File: config.mk
export PLATFORM = asap7
export DESIGN_NAME = frame_ecc_err_logger
export DESIGN_NICKNAME = d
export VERILOG_FILES = /design/src/rtl/frame_ecc_pkg.sv /design/src/rtl/frame_ecc_rec_fifo.sv /design/src/rtl/frame_ecc_err_logger.sv
export SDC_FILE = /design/constraint.sdc
export NUM_CORES = 1
export LEC_CHECK = 0
export ABC_CLOCK_PERIOD_IN_PS = 710
export CAP_MARGIN = 20
export CORE_MARGIN = 1
export CORE_UTILIZATION = 42
export CORNER = TC
export DETAILED_ROUTE_END_ITERATION = 10
export DONT_BUFFER_PORTS = 1
export PLACE_DENSITY = 0.6
export SYNTH_ARGS = -nofsm -noshare
export SYNTH_HDL_FRONTEND = slang
export SYNTH_HIERARCHICAL = 1
export SYNTH_MINIMUM_KEEP_SIZE = 0
export SYNTH_SLANG_ARGS = --single-unit
export TNS_END_PERCENT = 5
File: constraint.sdc
# times in ps, capacitances in fF
create_clock -name CLK -period 710 [get_ports CLK]
set_clock_uncertainty 15 [all_clocks]
set_input_delay 106.5 -clock CLK [delete_from_list [all_inputs] [get_ports CLK]]
set_output_delay 106.5 -clock CLK [all_outputs]
set_load 0.5 [all_outputs]
File: src/rtl/frame_ecc_pkg.sv
// -----------------------------------------------------------------------------
// frame_ecc_pkg
// Shared types for the frame-ECC error logger. It defines:
//   - ecc_class_t : how a readback result was classified.
//   - ecc_rec_t   : the 51-bit error record that is queued for the consumer.
// It also holds the widths of the individual record fields.
// -----------------------------------------------------------------------------
package frame_ecc_pkg;

    localparam int FAR_W  = 24;
    localparam int WORD_W = 7;
    localparam int BIT_W  = 5;
    localparam int SYND_W = 13;

    typedef enum logic [1:0] {
        NONE   = 2'd0,
        SINGLE = 2'd1,
        MULTI  = 2'd2,
        CRC    = 2'd3
    } ecc_class_t;

    // 'class' and 'bit' are reserved words, so the fields are named cls/bitn.
    typedef struct packed {
        ecc_class_t          cls;
        logic [FAR_W-1:0]    far;
        logic [WORD_W-1:0]   word;
        logic [BIT_W-1:0]    bitn;
        logic [SYND_W-1:0]   synd;
    } ecc_rec_t;

endpackage

File: src/rtl/frame_ecc_rec_fifo.sv
// -----------------------------------------------------------------------------
// frame_ecc_rec_fifo
// Synchronous first-word-fall-through FIFO that stores ecc_rec_t records.
// The head record sits in a register, so it can be read directly.
// Ports:
//   clk, rst      clock and asynchronous active-high reset
//   wr_en_i       push request; it is accepted when the FIFO is not full,
//                 or when a pop happens in the same cycle
//   wr_data_i     record to push
//   rd_en_i       pop the head; it is ignored while the FIFO is empty
//   full_o        all FIFO_DEPTH entries are occupied
//   empty_o       no record is present (registered)
//   head_o        registered head record; it reads as zero while empty
// -----------------------------------------------------------------------------
module frame_ecc_rec_fifo
    import frame_ecc_pkg::*;
#(
    parameter int FIFO_DEPTH = 8
) (
    input  logic     clk,
    input  logic     rst,
    input  logic     wr_en_i,
    input  ecc_rec_t wr_data_i,
    input  logic     rd_en_i,
    output logic     full_o,
    output logic     empty_o,
    output ecc_rec_t head_o
);

    localparam int AW = $clog2(FIFO_DEPTH);

    ecc_rec_t    mem [FIFO_DEPTH];
    logic [AW:0] wr_ptr_q, wr_ptr_d;
    logic [AW:0] rd_ptr_q, rd_ptr_d;
    logic        empty_q, empty_d;
    ecc_rec_t    head_q, head_d;
    logic        push, pop;

    assign full_o  = (wr_ptr_q[AW] != rd_ptr_q[AW]) &&
                     (wr_ptr_q[AW-1:0] == rd_ptr_q[AW-1:0]);
    assign pop     = rd_en_i && !empty_q;
    assign push    = wr_en_i && (!full_o || pop);
    assign empty_o = empty_q;
    assign head_o  = head_q;

    always_comb begin
        wr_ptr_d = wr_ptr_q + {{AW{1'b0}}, push};
        rd_ptr_d = rd_ptr_q + {{AW{1'b0}}, pop};
        empty_d  = (wr_ptr_d == rd_ptr_d);
        head_d   = '0;
        // Compute the next head in advance. If the slot being written now
        // becomes the head, the RAM does not hold it yet, so the data is
        // bypassed from the write port.
        if (!empty_d) begin
            if (push && (wr_ptr_q[AW-1:0] == rd_ptr_d[AW-1:0]))
                head_d = wr_data_i;
            else
                head_d = mem[rd_ptr_d[AW-1:0]];
        end
    end

    always_ff @(posedge clk) begin
        if (push)
            mem[wr_ptr_q[AW-1:0]] <= wr_data_i;
    end

    always_ff @(posedge clk or posedge rst) begin
        if (rst) begin
            wr_ptr_q <= '0;
            rd_ptr_q <= '0;
            empty_q  <= 1'b1;
            head_q   <= '0;
        end else begin
            wr_ptr_q <= wr_ptr_d;
            rd_ptr_q <= rd_ptr_d;
            empty_q  <= empty_d;
            head_q   <= head_d;
        end
    end

endmodule

File: src/rtl/frame_ecc_err_logger.sv
// -----------------------------------------------------------------------------
// frame_ecc_err_logger
// Registers the outputs of the frame-ECC readback primitive and classifies each
// readback result. Error records are queued in an FWFT FIFO, which is drained
// through a valid/ready port. The block also keeps saturating statistics
// counters and sticky status flags.
// Ports:
//   CLK, RST               clock and asynchronous active-high reset
//   CRCERROR, ECCERROR, ECCERRORSINGLE, SYNDROMEVALID, SYNDROME, FAR,
//   SYNWORD, SYNBIT        inputs from the ECC primitive
//   REC_VALID/REC_READY    record handshake
//   REC_*                  head record fields (registered)
//   CLR_STATS              clears the counters and the sticky flags
//   SCAN_CNT, SINGLE_CNT, MULTI_CNT  saturating event counters
//   CRC_STICKY, OVERFLOW   sticky status flags
// -----------------------------------------------------------------------------
module frame_ecc_err_logger #(
    parameter int FIFO_DEPTH = 8,
    parameter int CNT_W      = 16
) (
    input  logic             CLK,
    input  logic             RST,
    input  logic             CRCERROR,
    input  logic             ECCERROR,
    input  logic             ECCERRORSINGLE,
    input  logic             SYNDROMEVALID,
    input  logic [12:0]      SYNDROME,
    input  logic [23:0]      FAR,
    input  logic [6:0]       SYNWORD,
    input  logic [4:0]       SYNBIT,
    output logic             REC_VALID,
    input  logic             REC_READY,
    output logic [1:0]       REC_CLASS,
    output logic [23:0]      REC_FAR,
    output logic [6:0]       REC_WORD,
    output logic [4:0]       REC_BIT,
    output logic [12:0]      REC_SYND,
    input  logic             CLR_STATS,
    output logic [CNT_W-1:0] SCAN_CNT,
    output logic [CNT_W-1:0] SINGLE_CNT,
    output logic [CNT_W-1:0] MULTI_CNT,
    output logic             CRC_STICKY,
    output logic             OVERFLOW
);
    import frame_ecc_pkg::*;

    typedef enum logic {IDLE, PEND_CRC} arb_state_t;

    // Stage 1: input registers.
    logic              crc_q, ecc_q, single_q, sv_q;
    logic [SYND_W-1:0] synd_q;
    logic [FAR_W-1:0]  far_q;
    logic [WORD_W-1:0] word_q;
    logic [BIT_W-1:0]  bit_q;
    // Stage 2: previous values, used for edge detection.
    logic              sv_prev_q, crc_prev_q;

    always_ff @(posedge CLK or posedge RST) begin
        if (RST) begin
            crc_q      <= 1'b0;
            ecc_q      <= 1'b0;
            single_q   <= 1'b0;
            sv_q       <= 1'b0;
            synd_q     <= '0;
            far_q      <= '0;
            word_q     <= '0;
            bit_q      <= '0;
            sv_prev_q  <= 1'b0;
            crc_prev_q <= 1'b0;
        end else begin
            crc_q      <= CRCERROR;
            ecc_q      <= ECCERROR;
            single_q   <= ECCERRORSINGLE;
            sv_q       <= SYNDROMEVALID;
            synd_q     <= SYNDROME;
            far_q      <= FAR;
            word_q     <= SYNWORD;
            bit_q      <= SYNBIT;
            sv_prev_q  <= sv_q;
            crc_prev_q <= crc_q;
        end
    end

    logic     syn_ev, crc_ev, syn_wr;
    ecc_rec_t syn_rec, crc_rec;

    assign syn_ev = sv_q && !sv_prev_q;
    assign crc_ev = crc_q && !crc_prev_q;
    // Clean results (class NONE) are counted but never queued.
    assign syn_wr = syn_ev && ecc_q;

    assign syn_rec = '{cls: (single_q ? SINGLE : MULTI), far: far_q,
                       word: word_q, bitn: bit_q, synd: synd_q};
    assign crc_rec = '{cls: CRC, far: far_q, word: '0, bitn: '0, synd: '0};

    // Write arbiter. Syndrome records take priority, and a CRC record is
    // parked in pend_q until the write port is free.
    arb_state_t state_q, state_d;
    ecc_rec_t   pend_q, pend_d;
    logic       wr_en;
    ecc_rec_t   wr_data;

    always_comb begin
        state_d = state_q;
        pend_d  = pend_q;
        wr_en   = 1'b0;
        wr_data = '0;
        unique case (state_q)
            IDLE: begin
                if (syn_wr) begin
                    wr_en   = 1'b1;
                    wr_data = syn_rec;
                    if (crc_ev) begin
                        pend_d  = crc_rec;
                        state_d = PEND_CRC;
                    end
                end else if (crc_ev) begin
                    wr_en   = 1'b1;
                    wr_data = crc_rec;
                end
            end
            PEND_CRC: begin
                // A further CRC edge while a record is pending is merged
                // into that record, so no second CRC record is queued.
                if (syn_wr) begin
                    wr_en   = 1'b1;
                    wr_data = syn_rec;
                end else begin
                    wr_en   = 1'b1;
                    wr_data = pend_q;
                    state_d = IDLE;
                end
            end
            default: state_d = IDLE;
        endcase
    end

    always_ff @(posedge CLK or posedge RST) begin
        if (RST) begin
            state_q <= IDLE;
            pend_q  <= '0;
        end else begin
            state_q <= state_d;
            pend_q  <= pend_d;
        end
    end

    logic     fifo_full, fifo_empty, rd_fire;
    ecc_rec_t head;

    assign REC_VALID = !fifo_empty;
    assign rd_fire   = REC_VALID && REC_READY;

    frame_ecc_rec_fifo #(.FIFO_DEPTH(FIFO_DEPTH)) u_fifo (
        .clk       (CLK),
        .rst       (RST),
        .wr_en_i   (wr_en),
        .wr_data_i (wr_data),
        .rd_en_i   (REC_READY),
        .full_o    (fifo_full),
        .empty_o   (fifo_empty),
        .head_o    (head)
    );

    assign REC_CLASS = head.cls;
    assign REC_FAR   = head.far;
    assign REC_WORD  = head.word;
    assign REC_BIT   = head.bitn;
    assign REC_SYND  = head.synd;

    // Statistics counters. CLR_STATS takes priority over any event in the
    // same cycle.
    logic [CNT_W-1:0] scan_q, single_cnt_q, multi_cnt_q;
    logic             crc_sticky_q, ovf_q;
    logic             drop;

    assign drop = wr_en && fifo_full && !rd_fire;

    always_ff @(posedge CLK or posedge RST) begin
        if (RST) begin
            scan_q       <= '0;
            single_cnt_q <= '0;
            multi_cnt_q  <= '0;
            crc_sticky_q <= 1'b0;
            ovf_q        <= 1'b0;
        end else if (CLR_STATS) begin
            scan_q       <= '0;
            single_cnt_q <= '0;
            multi_cnt_q  <= '0;
            crc_sticky_q <= 1'b0;
            ovf_q        <= 1'b0;
        end else begin
            if (syn_ev && !ecc_q && !(&scan_q))
                scan_q <= scan_q + 1'b1;
            if (syn_wr && single_q && !(&single_cnt_q))
                single_cnt_q <= single_cnt_q + 1'b1;
            if (syn_wr && !single_q && !(&multi_cnt_q))
                multi_cnt_q <= multi_cnt_q + 1'b1;
            if (crc_ev)
                crc_sticky_q <= 1'b1;
            if (drop)
                ovf_q <= 1'b1;
        end
    end

    assign SCAN_CNT   = scan_q;
    assign SINGLE_CNT = single_cnt_q;
    assign MULTI_CNT  = multi_cnt_q;
    assign CRC_STICKY = crc_sticky_q;
    assign OVERFLOW   = ovf_q;

endmodule

# Word-level counts from Yosys, hierarchy flattened
# Memory sizes are Yosys's and may differ from the RTL's.
# Cells that the tools add are included.
# word_totals
elab_cells	97
memories	1
ff_bits	191
inputBits	57
ram_bits	408
# memory_table
memory	depth	width	read_ports	rd_ports_with_merged_regs	write_ports	line_no	source
u_fifo.mem	8	51	1	0	1	frame_ecc_rec_fifo.sv:32	ecc_rec_t mem [FIFO_DEPTH];
# classes
n_eq_ne	4
n_reduce_logical	35
n_addsub	5
bitwise	1
mux	25
# op_table
cell	count
$mux W51	5
$pmux W51 S2	1
$mux W16	6
$add A16 B1 Y16 const B	3
$reduce_and A16 Y1	3
$logic_and A1 B1 Y1	15
$logic_not A1 Y1	10
$mux W1	10
$reduce_bool A2 Y1	5
$add A4 B1 Y4	2
$eq A3 B3 Y1	2
$eq A4 B4 Y1	1
$pmux W1 S2	2
$reduce_and A3 Y1	1
$mux W2	1
$logic_or A1 B1 Y1	1
$ne A1 B1 Y1	1
$not A1 Y1	1

# Longest topological paths before layout
# Gate-level depths: netlist (run 1).
# depth
ltp_word	9
depth_mapped	13
ltp_nobuf	9

# By module
# Netlist (run 1), hierarchy kept.
# by_module_without_submodules
module	area_each_um2	n_inst	seq_area_each_um2	cells_each
frame_ecc_rec_fifo	310.656	1	141.718	2309
frame_ecc_err_logger	87.626	1	49.659	555

# Least setup slack after synthesis (run 1)
# No wires, ideal clock.
# synth_timing
kind	register to register
start	reg sv_prev_q
end	reg u_fifo.head_q, in the netlist u_fifo/head_o[41]
setup_slack_ps	261.6
setup_ps	8.3
required_ps	686.7
path_stages_with_launch	14
t_arrival_ps	425.1
path_buffers	4
path_cell_list	DFFASRHQNx1 INVx3 OR3x1 BUFx2 NAND2x1 BUFx2 INVx1 OA31x2 AO221x1 XNOR2x1 OR4x1 BUFx6f BUFx12f OA21x2
# synth_rtl
element	line_no	source
from (decl)	frame_ecc_err_logger.sv:56	logic sv_prev_q, crc_prev_q;
from (signal assigned)	frame_ecc_err_logger.sv:79	sv_prev_q <= sv_q;
to (signal assigned)	frame_ecc_rec_fifo.sv:72	head_q <= '0;
to (signal assigned)	frame_ecc_rec_fifo.sv:77	head_q <= head_d;
to (decl)	frame_ecc_rec_fifo.sv:36	ecc_rec_t head_q, head_d;

==> flow_metrics.tcl, run 1 <==
set metrics [dict create \
    finalCritPeriodShare_pct 75.5 \
    rsz0062_at_grt "no" \
    postRouteAntennaNets 0 \
    die-area_um2 1080 \
    fin_util_pct 44.8 \
    r2r-end "u_fifo/head_o[15]" \
    ys_top_cells_by_count "AND2x2, DFFHQNx1, NOR2x1" \
    p_per_area_nw_per_um2 11500 \
    ys_async_sr_fraction_pct 31.9 \
    synth_area_um2 398 \
    diodes 0 \
    crit_fanout 83 \
    numCtsBuffers 36 \
    yosysMostFrequentCell "AND2x2" \
    maxCapViolCount 0 \
    slew_headroom_pct 5.26 \
    vias 25300 \
    cts-resized-gates 0 \
    grt_pass1_wl_um 12900 \
    finalCriticalPeriod_ps 536 \
    rows 113 \
    drv_slew 0 \
    first_pass_iters 4 \
    yosysSeqAreaShare_pct 48.1 \
    dp_hpwl_um 4730 \
    wl_um 8510 \
    critPathLaunchType "register" \
    layoutNonFillerInstCount 3281 \
    drive_above_1_share_pct 32.1 \
    grt_max_degree 205 \
    ios 159 \
    final_cell_area_um2 420 \
    start_util_pct 42.5 \
    reg2regPathDepth 8 \
    finalHoldViolCount 0 \
    end_kind "register" \
    vias_per_cell 7.70 \
    clock_sinks 599 \
    leakagePower_nw 325 \
    clock-root-buffer "BUFx8" \
    setup_ws_ps 174 \
    critPathLaunch "u_fifo/empty_o" \
    timing.rr.start "u_fifo/empty_o" \
    cts_tree "built" \
    crit_top_cell "XNOR2x2" \
    endpoint "u_fifo/head_o[15]" \
    overflow 0 \
    grtUsageTotal_pct 9.30 \
    path_cells "NAND2x1 -> XNOR2x2 -> INVx4 -> XNOR2x2 -> OA211x2 -> BUFx6f -> AOI22x1 -> OA21x2" \
    synth.avg_cell_area_um2 0.139 \
    dp_slack_ps 149 \
    ys_ff_latch 599 \
    yosysTopAreaCell "DFFHQNx1" \
    area.growth.synth_to_final_pct 5.48 \
    grt_pass1_vias 23500 \
    nFillCells 4505 \
    post_drt_wl_per_cell_um 2.59 \
    htree_levels 2 \
    cpPeakStageDelay_ps 82 \
    nNetsFinal 3030 \
    drc 0 \
    critical_path_class "reg2reg" \
    arrival_ps 593 \
    outcome "completed" \
    hold_path_class "in2reg" \
    clock_path_buffers 3 \
    clk_pin_slew_worst_paths_ps 17 \
    die-height_um 32.8 \
    synth_cells 2864 \
    synthFlopType "DFFHQNx1" \
    crit_required_ps 766 \
    hold_depth 2 \
    fin_setup_tns_ps 0 \
    place_congestion 0.554 \
    first_iter_violations 593 \
    chipWidth_um 32.8 \
    core_um2 937 \
    dpl.cell_count 3108 \
    synth.area.top_cells "DFFHQNx1, DFFASRHQNx1, AND2x2, NOR2x1, AO21x1" \
    synth_top_area_share_pct 29.9 \
    slowest_stage "OA211x2" \
    placedInstanceArea_um2 398 \
    vdd_drop_max_v 0.00604 \
    synth_cell_types 45 \
    fmax_ghz 1.87 \
    worst_pin_slew_ps 303 \
    port_buffers 0 \
    r2r_slack_ps 174 \
    final-setup-viol-count 0 \
    insertion_delay_ps 95 \
    yosysWarningCount 33 \
]
-- state kept, by name (all words and copies together), names as in the netlist, 4 cells and up --
register	cells
u_fifo/mem	408
synd_q	13
MULTI_CNT	16
SCAN_CNT	16
pend_q	25
far_q	24
SINGLE_CNT	16
word_q	7
bit_q	5
u_fifo/head_o	51
u_fifo/rd_ptr_q	4
u_fifo/wr_ptr_q	4
-- repair_timing --
action | 4_1_cts | 5_1_grt
endpoints found under the setup margin | 0 | 0
hold buffers | 109 | 1
endpoints found under the hold margin | 76 | 5
setup buffers | 0 | 0
-- per-stage QoR --
stage,power [W],hold slack (ps)
2_1_floorplan,0.00392,39.8
3_3_place_gp,0.00407,41.8
3_5_place_dp,0.00409,44.0
4_1_cts,0.00483,1.07
5_1_grt,0.00499,5.78
6_report,0.00483,13.6
-- worst max-delay path, delay by kind of cell (launching register included) --
kind                      cells  cell delay (ps)
and+or+nand+nor               1               39
buffers and inverters         2              105
AOI/OAI and AO/OA             3              143
xor gates and xnor gates      2              103
DFF                           1               67
-- final cells by class --
cell class	count	area, um2	share of cell area [%]
sequential	599	191	45.6
multi-input combinational	1854	180	42.8
clock buffer	50	13.0	3.10
timing repair buffer	142	11.6	2.76
tie	191	8.35	1.99
tap	283	8.25	1.96
inverter	149	6.66	1.59
clock inverter	13	1.20	0.285
-- report_power, final --
group	leakage, nW	total [W]	internal [W]	switching, W
logic	180	0.00221	0.00124	0.000978
registers	124	0.00187	0.00162	0.000252
clock network	21.2	0.000743	0.000390	0.000354
total	325	0.00483	0.00325	0.00158
-- placed cells by master, fill, tap and decap left out, types with 31 or more instances in the layout --
cell         netlist  layout
NAND2x1          115     115
AND3x1            70      70
INVx1            147     144
AND2x2           438     438
NOR2x1           401     401
OA21x2           135     135
OA211x2           31      31
TIEHIx1            2     191
AO21x1           362     362
BUFx16f            0      32
DFFHQNx1         408     408
AOI22x1           51      51
OA33x2           102     102
DFFASRHQNx1      191     191
BUFx2            241     115
-- cell families after synthesis --
logic type | share of synthesized area [%]
buffers and inverters | 6.82
other | 0.0220
AND/OR/NAND/NOR | 24.6
flip-flops | 48.1
XOR/XNOR | 1.56
AO/OA/AOI/OAI | 18.9
-- worst min path at each step --
stage / to / start / slack, ps
final: far_q[3] / FAR[3] / 14
after global routing: MULTI_CNT[15] / CLR_STATS / 6
after CTS: word_q[2] / RST / 1
after detailed placement: pend_q[49] / pend_q[49] / 44
after global placement: pend_q[49] / pend_q[49] / 42
after floorplan: pend_q[49] / pend_q[49] / 40
-- per-layer routing --
metal / share of wire (%) / wire [um] / up-vias / track usage [%]
M1: - / - / 9538 / -
M2: 42 / 3550 / 14400 / 22.8
M3: 49 / 4160 / 1217 / 19.2
M4: 7.5 / 638 / 151 / 1.87
M5: 1.9 / 161 / 0 / 1.32
M6: 0 / 0 / 0 / 0
M7: 0 / 0 / - / 0
No activity file was read; power rests on OpenSTA's default activity.
==> run 2, diff against run 1 <==
--- a/config.mk
+++ b/config.mk
@@ -5,7 +5,8 @@
 export SDC_FILE = /design/constraint.sdc
 export NUM_CORES = 1
 export LEC_CHECK = 0
-export ABC_CLOCK_PERIOD_IN_PS = 710
+export ABC_AREA = 1
+export ABC_CLOCK_PERIOD_IN_PS = 543
 export CAP_MARGIN = 20
 export CORE_MARGIN = 1
 export CORE_UTILIZATION = 42
==> constraint.sdc (replaced) <==
# times in ps, capacitances in fF
create_clock -name CLK -period 543 [get_ports CLK]
set_clock_uncertainty 15 [all_clocks]
set_input_delay 81.45 -clock CLK [delete_from_list [all_inputs] [get_ports CLK]]
set_output_delay 81.45 -clock CLK [all_outputs]
set_load 0.5 [all_outputs]
==> run 2 against run 1 <==
- clock-buffer cell count is 4 higher
- critical path type unchanged
- total power is 44% higher
- critical endpoint is now u_fifo/mem[0][22]
- synthesized cell count is 11% higher
- final area is 11% higher
- clock power rose by 33%
- sequential share of layout area is 4.4 points lower
- cell count increased by 15%
- non-clock buffer count is 146 higher
==> flow_metrics.tcl, run 2 <==
set metrics [dict create \
    htree_levels 2 \
    largest_reg_flops 408 \
    synth_cells 3188 \
    vdd_drop_max_v 0.00725 \
    busiest_layer "M2" \
    crit_cells 10 \
    crit_family "simple AND/OR/NAND/NOR gates" \
    chipWidth_um 34.1 \
    yosysWarningCount 33 \
    final-setup-viol-count 0 \
    vias_per_cell 7.34 \
    final_cell_mix "NOR2x1, NAND2x1, AO21x1" \
    grt_pass1_vias 25700 \
    p_per_area_nw_per_um2 15000 \
    reg2regPathDepth 10 \
    maxCapViolCount 0 \
    end_kind "register" \
    outcome "completed" \
    yosysTopAreaCell "DFFHQNx1" \
    cts_setup_buffers 0 \
    clock_sinks 599 \
    fmax_ghz 2.11 \
    synth_area_um2 431 \
    synthFlopType "DFFHQNx1" \
    rsz0062_at_grt "no" \
    ys_ff_latch 599 \
    cts_tree "built" \
    slowest_stage "DFFASRHQNx1" \
    drc 0 \
    crit_fanout 22 \
    clock-root-buffer "BUFx8" \
    post_drt_wl_per_cell_um 2.46 \
    arrival_ps 546 \
    drv_slew 0 \
    grt_use_m2_pct 22.8 \
    overflow 0 \
    first_pass_iters 4 \
    wl_um 9250 \
    nNetsFinal 3494 \
    final_common_cell "NOR2x1" \
    clock_path_buffers 3 \
    fin_setup_tns_ps 0 \
    yosysMostFrequentCell "NOR2x1" \
    cts-resized-gates 0 \
    dp_slack_ps 76.8 \
    path_cells "XNOR2x1 -> NAND2x1 -> NOR2x2 -> AOI21x1 -> NAND2x2 -> INVx2 -> AND3x1 -> BUFx6f -> NOR2x1 -> AO21x1" \
    yosysSeqAreaShare_pct 44.4 \
    synth_top_area_share_pct 27.6 \
    critical_path_class "reg2reg" \
    area.growth.synth_to_final_pct 7.83 \
    worst_pin_slew_ps 235 \
    critPathLaunchType "register" \
    rows 118 \
    hold_path_class "in2reg" \
    setup_ws_ps 68.8 \
    cpPeakStageDelay_ps 97 \
    dp_hpwl_um 5830 \
    crit_required_ps 614 \
    finalCriticalPeriod_ps 474 \
    numCtsBuffers 35 \
    clk_pin_slew_worst_paths_ps 17 \
    ys_async_sr_fraction_pct 31.9 \
    grt_max_degree 103 \
    port_buffers 0 \
    core_um2 1020 \
    place_congestion 0.540 \
    vias 27600 \
    drive_above_1_share_pct 15.7 \
    synth_cell_types 30 \
    path_buf_inv 2 \
    leakagePower_nw 347 \
    ios 159 \
    synth.avg_cell_area_um2 0.135 \
    cts_hold_buf 216 \
    nFillCells 4828 \
    ys_top_cells_by_count "NOR2x1, NAND2x1, AO21x1" \
    first_iter_violations 405 \
    postRouteAntennaNets 0 \
    start_util_pct 42.3 \
    grtUsageTotal_pct 9.50 \
    finalCritPeriodShare_pct 87.3 \
    hold_depth 3 \
    diodes 0 \
    slew_headroom_pct 26.4 \
    insertion_delay_ps 97 \
    groute.layer.m4.usage_pct 2.26 \
    synth.area.top_cells "DFFHQNx1, DFFASRHQNx1, NOR2x1, NAND2x1, AO21x1" \
    finalHoldViolCount 0 \
    die-area_um2 1160 \
    grt_pass1_wl_um 14200 \
    use_m3_pct 19.8 \
    die-height_um 34.1 \
]
run 2: final timing paths:
kind,start,slack [ps],endpoint
worst max-delay path,u_fifo/wr_ptr_q[1],69,u_fifo/mem[0][22]
max in group asynchronous,RST,363,u_fifo/head_o[45]
min in group asynchronous,RST,21,u_fifo/head_o[31]
worst min register to register,crc_q,39,crc_prev_q
worst min-delay path,SYNDROME[12],9,synd_q[12]
worst max register to register,u_fifo/wr_ptr_q[1],69,u_fifo/mem[0][22]
run 2: layout make-up:
type | count | area, um2 | share of cell area [%]
clock inverters | 8 | 0.758 | 0.163
repair buffers | 288 | 24.4 | 5.24
well taps | 296 | 8.63 | 1.86
inverters | 145 | 6.58 | 1.41
flip-flops and latches | 599 | 191 | 41.1
tie cells | 191 | 8.35 | 1.80
clock buffers | 54 | 13.5 | 2.90
multi-input cells | 2177 | 212 | 45.5
run 2: metrics by stage:
step           util [%]  total power (W)  instance area [um2]  hold slack [ps]  std cells
2_1_floorplan         -          0.00562                  440             34.8       3377
3_3_place_gp       42.7          0.00597                  435             37.5       3480
3_5_place_dp       42.7          0.00600                  435             37.4       3480
4_1_cts            45.6          0.00700                  465            0.485       3758
5_1_grt            45.6          0.00724                  465            0.685       3758
6_report           45.6          0.00696                  465             8.63       3758
run 2: report_power, final:
part | internal (W) | total (W) | switching, W
registers | 0.00212 | 0.00250 | 0.000380
clock network | 0.000523 | 0.000986 | 0.000463
logic | 0.00149 | 0.00348 | 0.00199
run 2: per-layer routing:
metal | wire [um] | part of all wire [%]
M2 | 3760 | 41
M3 | 4610 | 50
M4 | 735 | 7.9
M5 | 146 | 1.6
M6 | 0 | 0
M7 | 0 | 0
run 2: tightest hold or removal path: stages:
cell	delay [ps]
BUFx2	15
BUFx2	17
BUFx2	18
run 2: cells by family after synthesis:
| family | synth area share (%) |
|---|---|
| buffers and inverters | 6.57 |
| other | 0.0203 |
| AOI/OAI and AO/OA | 20.4 |
| and+or+nand+nor | 26.9 |
| DFF | 44.4 |
| xor gates and xnor gates | 1.79 |
==> run 3, diff against run 2 <==
--- a/config.mk
+++ b/config.mk
@@ -8,12 +8,15 @@
 export ABC_AREA = 1
 export ABC_CLOCK_PERIOD_IN_PS = 543
 export CAP_MARGIN = 20
+export CELL_PAD_IN_SITES_DETAIL_PLACEMENT = 1
+export CELL_PAD_IN_SITES_GLOBAL_PLACEMENT = 2
 export CORE_MARGIN = 1
 export CORE_UTILIZATION = 42
 export CORNER = TC
+export CTS_BUF_LIST = BUFx4_ASAP7_75t_R
 export DETAILED_ROUTE_END_ITERATION = 10
 export DONT_BUFFER_PORTS = 1
-export PLACE_DENSITY = 0.6
+export PLACE_DENSITY = 0.81
 export SYNTH_ARGS = -nofsm -noshare
 export SYNTH_HDL_FRONTEND = slang
 export SYNTH_HIERARCHICAL = 1
==> run 3 against run 2 <==
- cell count grew 4.8%
- global-route usage grew 1.0 points
- total power grew 1.5%
- hold slack gained 7.7 ps
- non-clock buffer count grew 43
- sequential power is essentially flat
- clock-buffer cell count grew 119
- critical path type unchanged
==> flow_metrics.tcl, run 3 (same netlist as run 2, synthesis figures left out) <==
set metrics [dict create \
    cts_hold_buf 270 \
    clock_sinks 599 \
    fin_setup_tns_ps 0 \
    finalCriticalPeriod_ps 478 \
    final_cell_area_um2 473 \
    combinationalPowerShare_pct 49.3 \
    critical_path_class "reg2reg" \
    cpPeakStageDelay_ps 106 \
    diodes 0 \
    ios 159 \
    vias 28800 \
    rsz0062_at_grt "no" \
    crit_family "simple AND/OR/NAND/NOR gates" \
    hold_path_class "in2async" \
    end_kind "register" \
    seqPwrFrac_pct 35.6 \
    final_common_cell "NOR2x1" \
    numCtsBuffers 108 \
    cts-resized-gates 0 \
    largest_reg_flops 408 \
    cts_tree "built" \
    core_um2 1020 \
    cts_setup_buffers 0 \
    p_per_area_nw_per_um2 14900 \
    first_iter_violations 467 \
    slowest_stage "DFFASRHQNx1" \
    dr_wl_m3_um 4980 \
    drv_slew 0 \
    grt_pass1_wl_um 15600 \
    die-area_um2 1160 \
    slew_headroom_pct 24.9 \
    grtUsageTotal_pct 10.5 \
    leakagePower_nw 350 \
    start_util_pct 42.3 \
    clock_path_buffers 3 \
    first_pass_iters 4 \
    fin_util_pct 46.4 \
    placedInstanceArea_um2 434 \
    layoutNonFillerInstCount 3940 \
    grt_max_degree 103 \
    nNetsFinal 3610 \
    drive_above_1_share_pct 19.9 \
    wl_um 10100 \
    drc 0 \
    grt_pass1_vias 28100 \
    finalCritPeriodShare_pct 88.1 \
    power_frac_clock_pct 15.1 \
    p_sw_w 0.00289 \
    nFillCells 6465 \
    dp_hpwl_um 6000 \
    die-height_um 34.1 \
    overflow 0 \
    multi_input_area_um2 212 \
    htree_levels 3 \
    outcome "completed" \
    final_cell_mix "NOR2x1, NAND2x1, AO21x1" \
    maxCapViolCount 0 \
    regArea_um2 191 \
    crit_fanout 14 \
    dr_wl_m4_um 778 \
    clock-root-buffer "BUFx4" \
    path_cells "XOR2x2 -> NOR2x1 -> NAND2x1 -> OAI21x1 -> NOR3x1 -> OAI21x1 -> NAND2x1 -> NOR2x1 -> BUFx3 -> AND2x2" \
    m2_length_um 4140 \
    finalHoldViolCount 0 \
    worst_pin_slew_ps 240 \
    area.growth.synth_to_final_pct 9.69 \
    crit_required_ps 621 \
    chipWidth_um 34.1 \
    setup_ws_ps 64.6 \
    place_congestion 0.530 \
    vdd_drop_max_v 0.00701 \
    fmax_ghz 2.09 \
    arrival_ps 556 \
    internal_power_w 0.00418 \
    path_buf_inv 1 \
    post_drt_wl_per_cell_um 2.57 \
    clk_pin_slew_worst_paths_ps 19 \
    vias_per_cell 7.32 \
    insertion_delay_ps 116 \
    port_buffers 0 \
    critPathLaunchType "register" \
    rows 118 \
    dpl.cell_count 3469 \
    postRouteAntennaNets 0 \
    dp_slack_ps 75.3 \
    sw_frac_of_total_pct 40.9 \
    final-setup-viol-count 0 \
]
[run 3: cell types whose count changed in the layout (fill, tap and decap cells not counted)]
cell / change
BUFx10: -3
BUFx16f: -30
BUFx2: +47
BUFx24: -1
BUFx3: -6
BUFx4: +173
BUFx4f: -3
BUFx5: -1
BUFx6f: -6
BUFx8: -8
INVx1: +2
INVx2: +20
INVx3: +1
INVx8: -3
[run 3: per-layer routing]
layer	vias to the layer above	part of all wire [%]	global-route usage, %
M7	-	0	0
M6	0	0	0
M5	0	2.4	1.86
M4	215	7.7	2.54
M3	1258	49	21.7
M2	16500	41	25.1
M1	10900	-	-
[run 3: through the flow]
| stage | hold slack, ps | total power (W) |
|---|---|---|
| after global placement | 38.6 | 0.00594 |
| after CTS | 5.28 | 0.00708 |
| after floorplan | 34.8 | 0.00562 |
| final | 16.3 | 0.00706 |
| after detailed placement | 39.5 | 0.00600 |
| after global routing | 3.31 | 0.00735 |
[run 3: path summary, 6_finish.rpt]
check	from	to	slack [ps]	depth (start not counted)
worst max register to register	u_fifo/wr_ptr_q[0]	u_fifo/empty_o	65	10
worst min-delay path	RST	pend_q[48]	16	4
min in group CLK	CRCERROR	crc_q	19	5
max in group asynchronous	RST	u_fifo/rd_ptr_q[3]	358	4
worst max-delay path	u_fifo/wr_ptr_q[0]	u_fifo/empty_o	65	10
worst min register to register	crc_q	crc_prev_q	35	1
[run 3: area by class of cell]
cell class                      count  share of cell area [%]
Tap cell                          296                    1.82
Timing Repair Buffer              331                    5.78
Sequential cell                   599                    40.4
Clock inverter                     28                   0.348
Clock buffer                      173                    3.73
Inverter                          145                    1.39
Multi-Input combinational cell   2177                    44.7
Tie cell                          191                    1.77
[run 3: worst min-delay path, stage by stage]
cell,delay [ps]
BUFx2,15
BUFx2,23
INVx4,14
BUFx6f,42
[run 3: power groups by stage]
stage / registers (W) / clock network (W) / logic [W]
after floorplan: 0.00249 / 0 / 0.00313
after global placement: 0.00255 / 0 / 0.00339
after detailed placement: 0.00256 / 0 / 0.00344
after CTS: 0.00251 / 0.00108 / 0.00348
after global routing: 0.00254 / 0.00113 / 0.00367
final: 0.00251 / 0.00107 / 0.00348
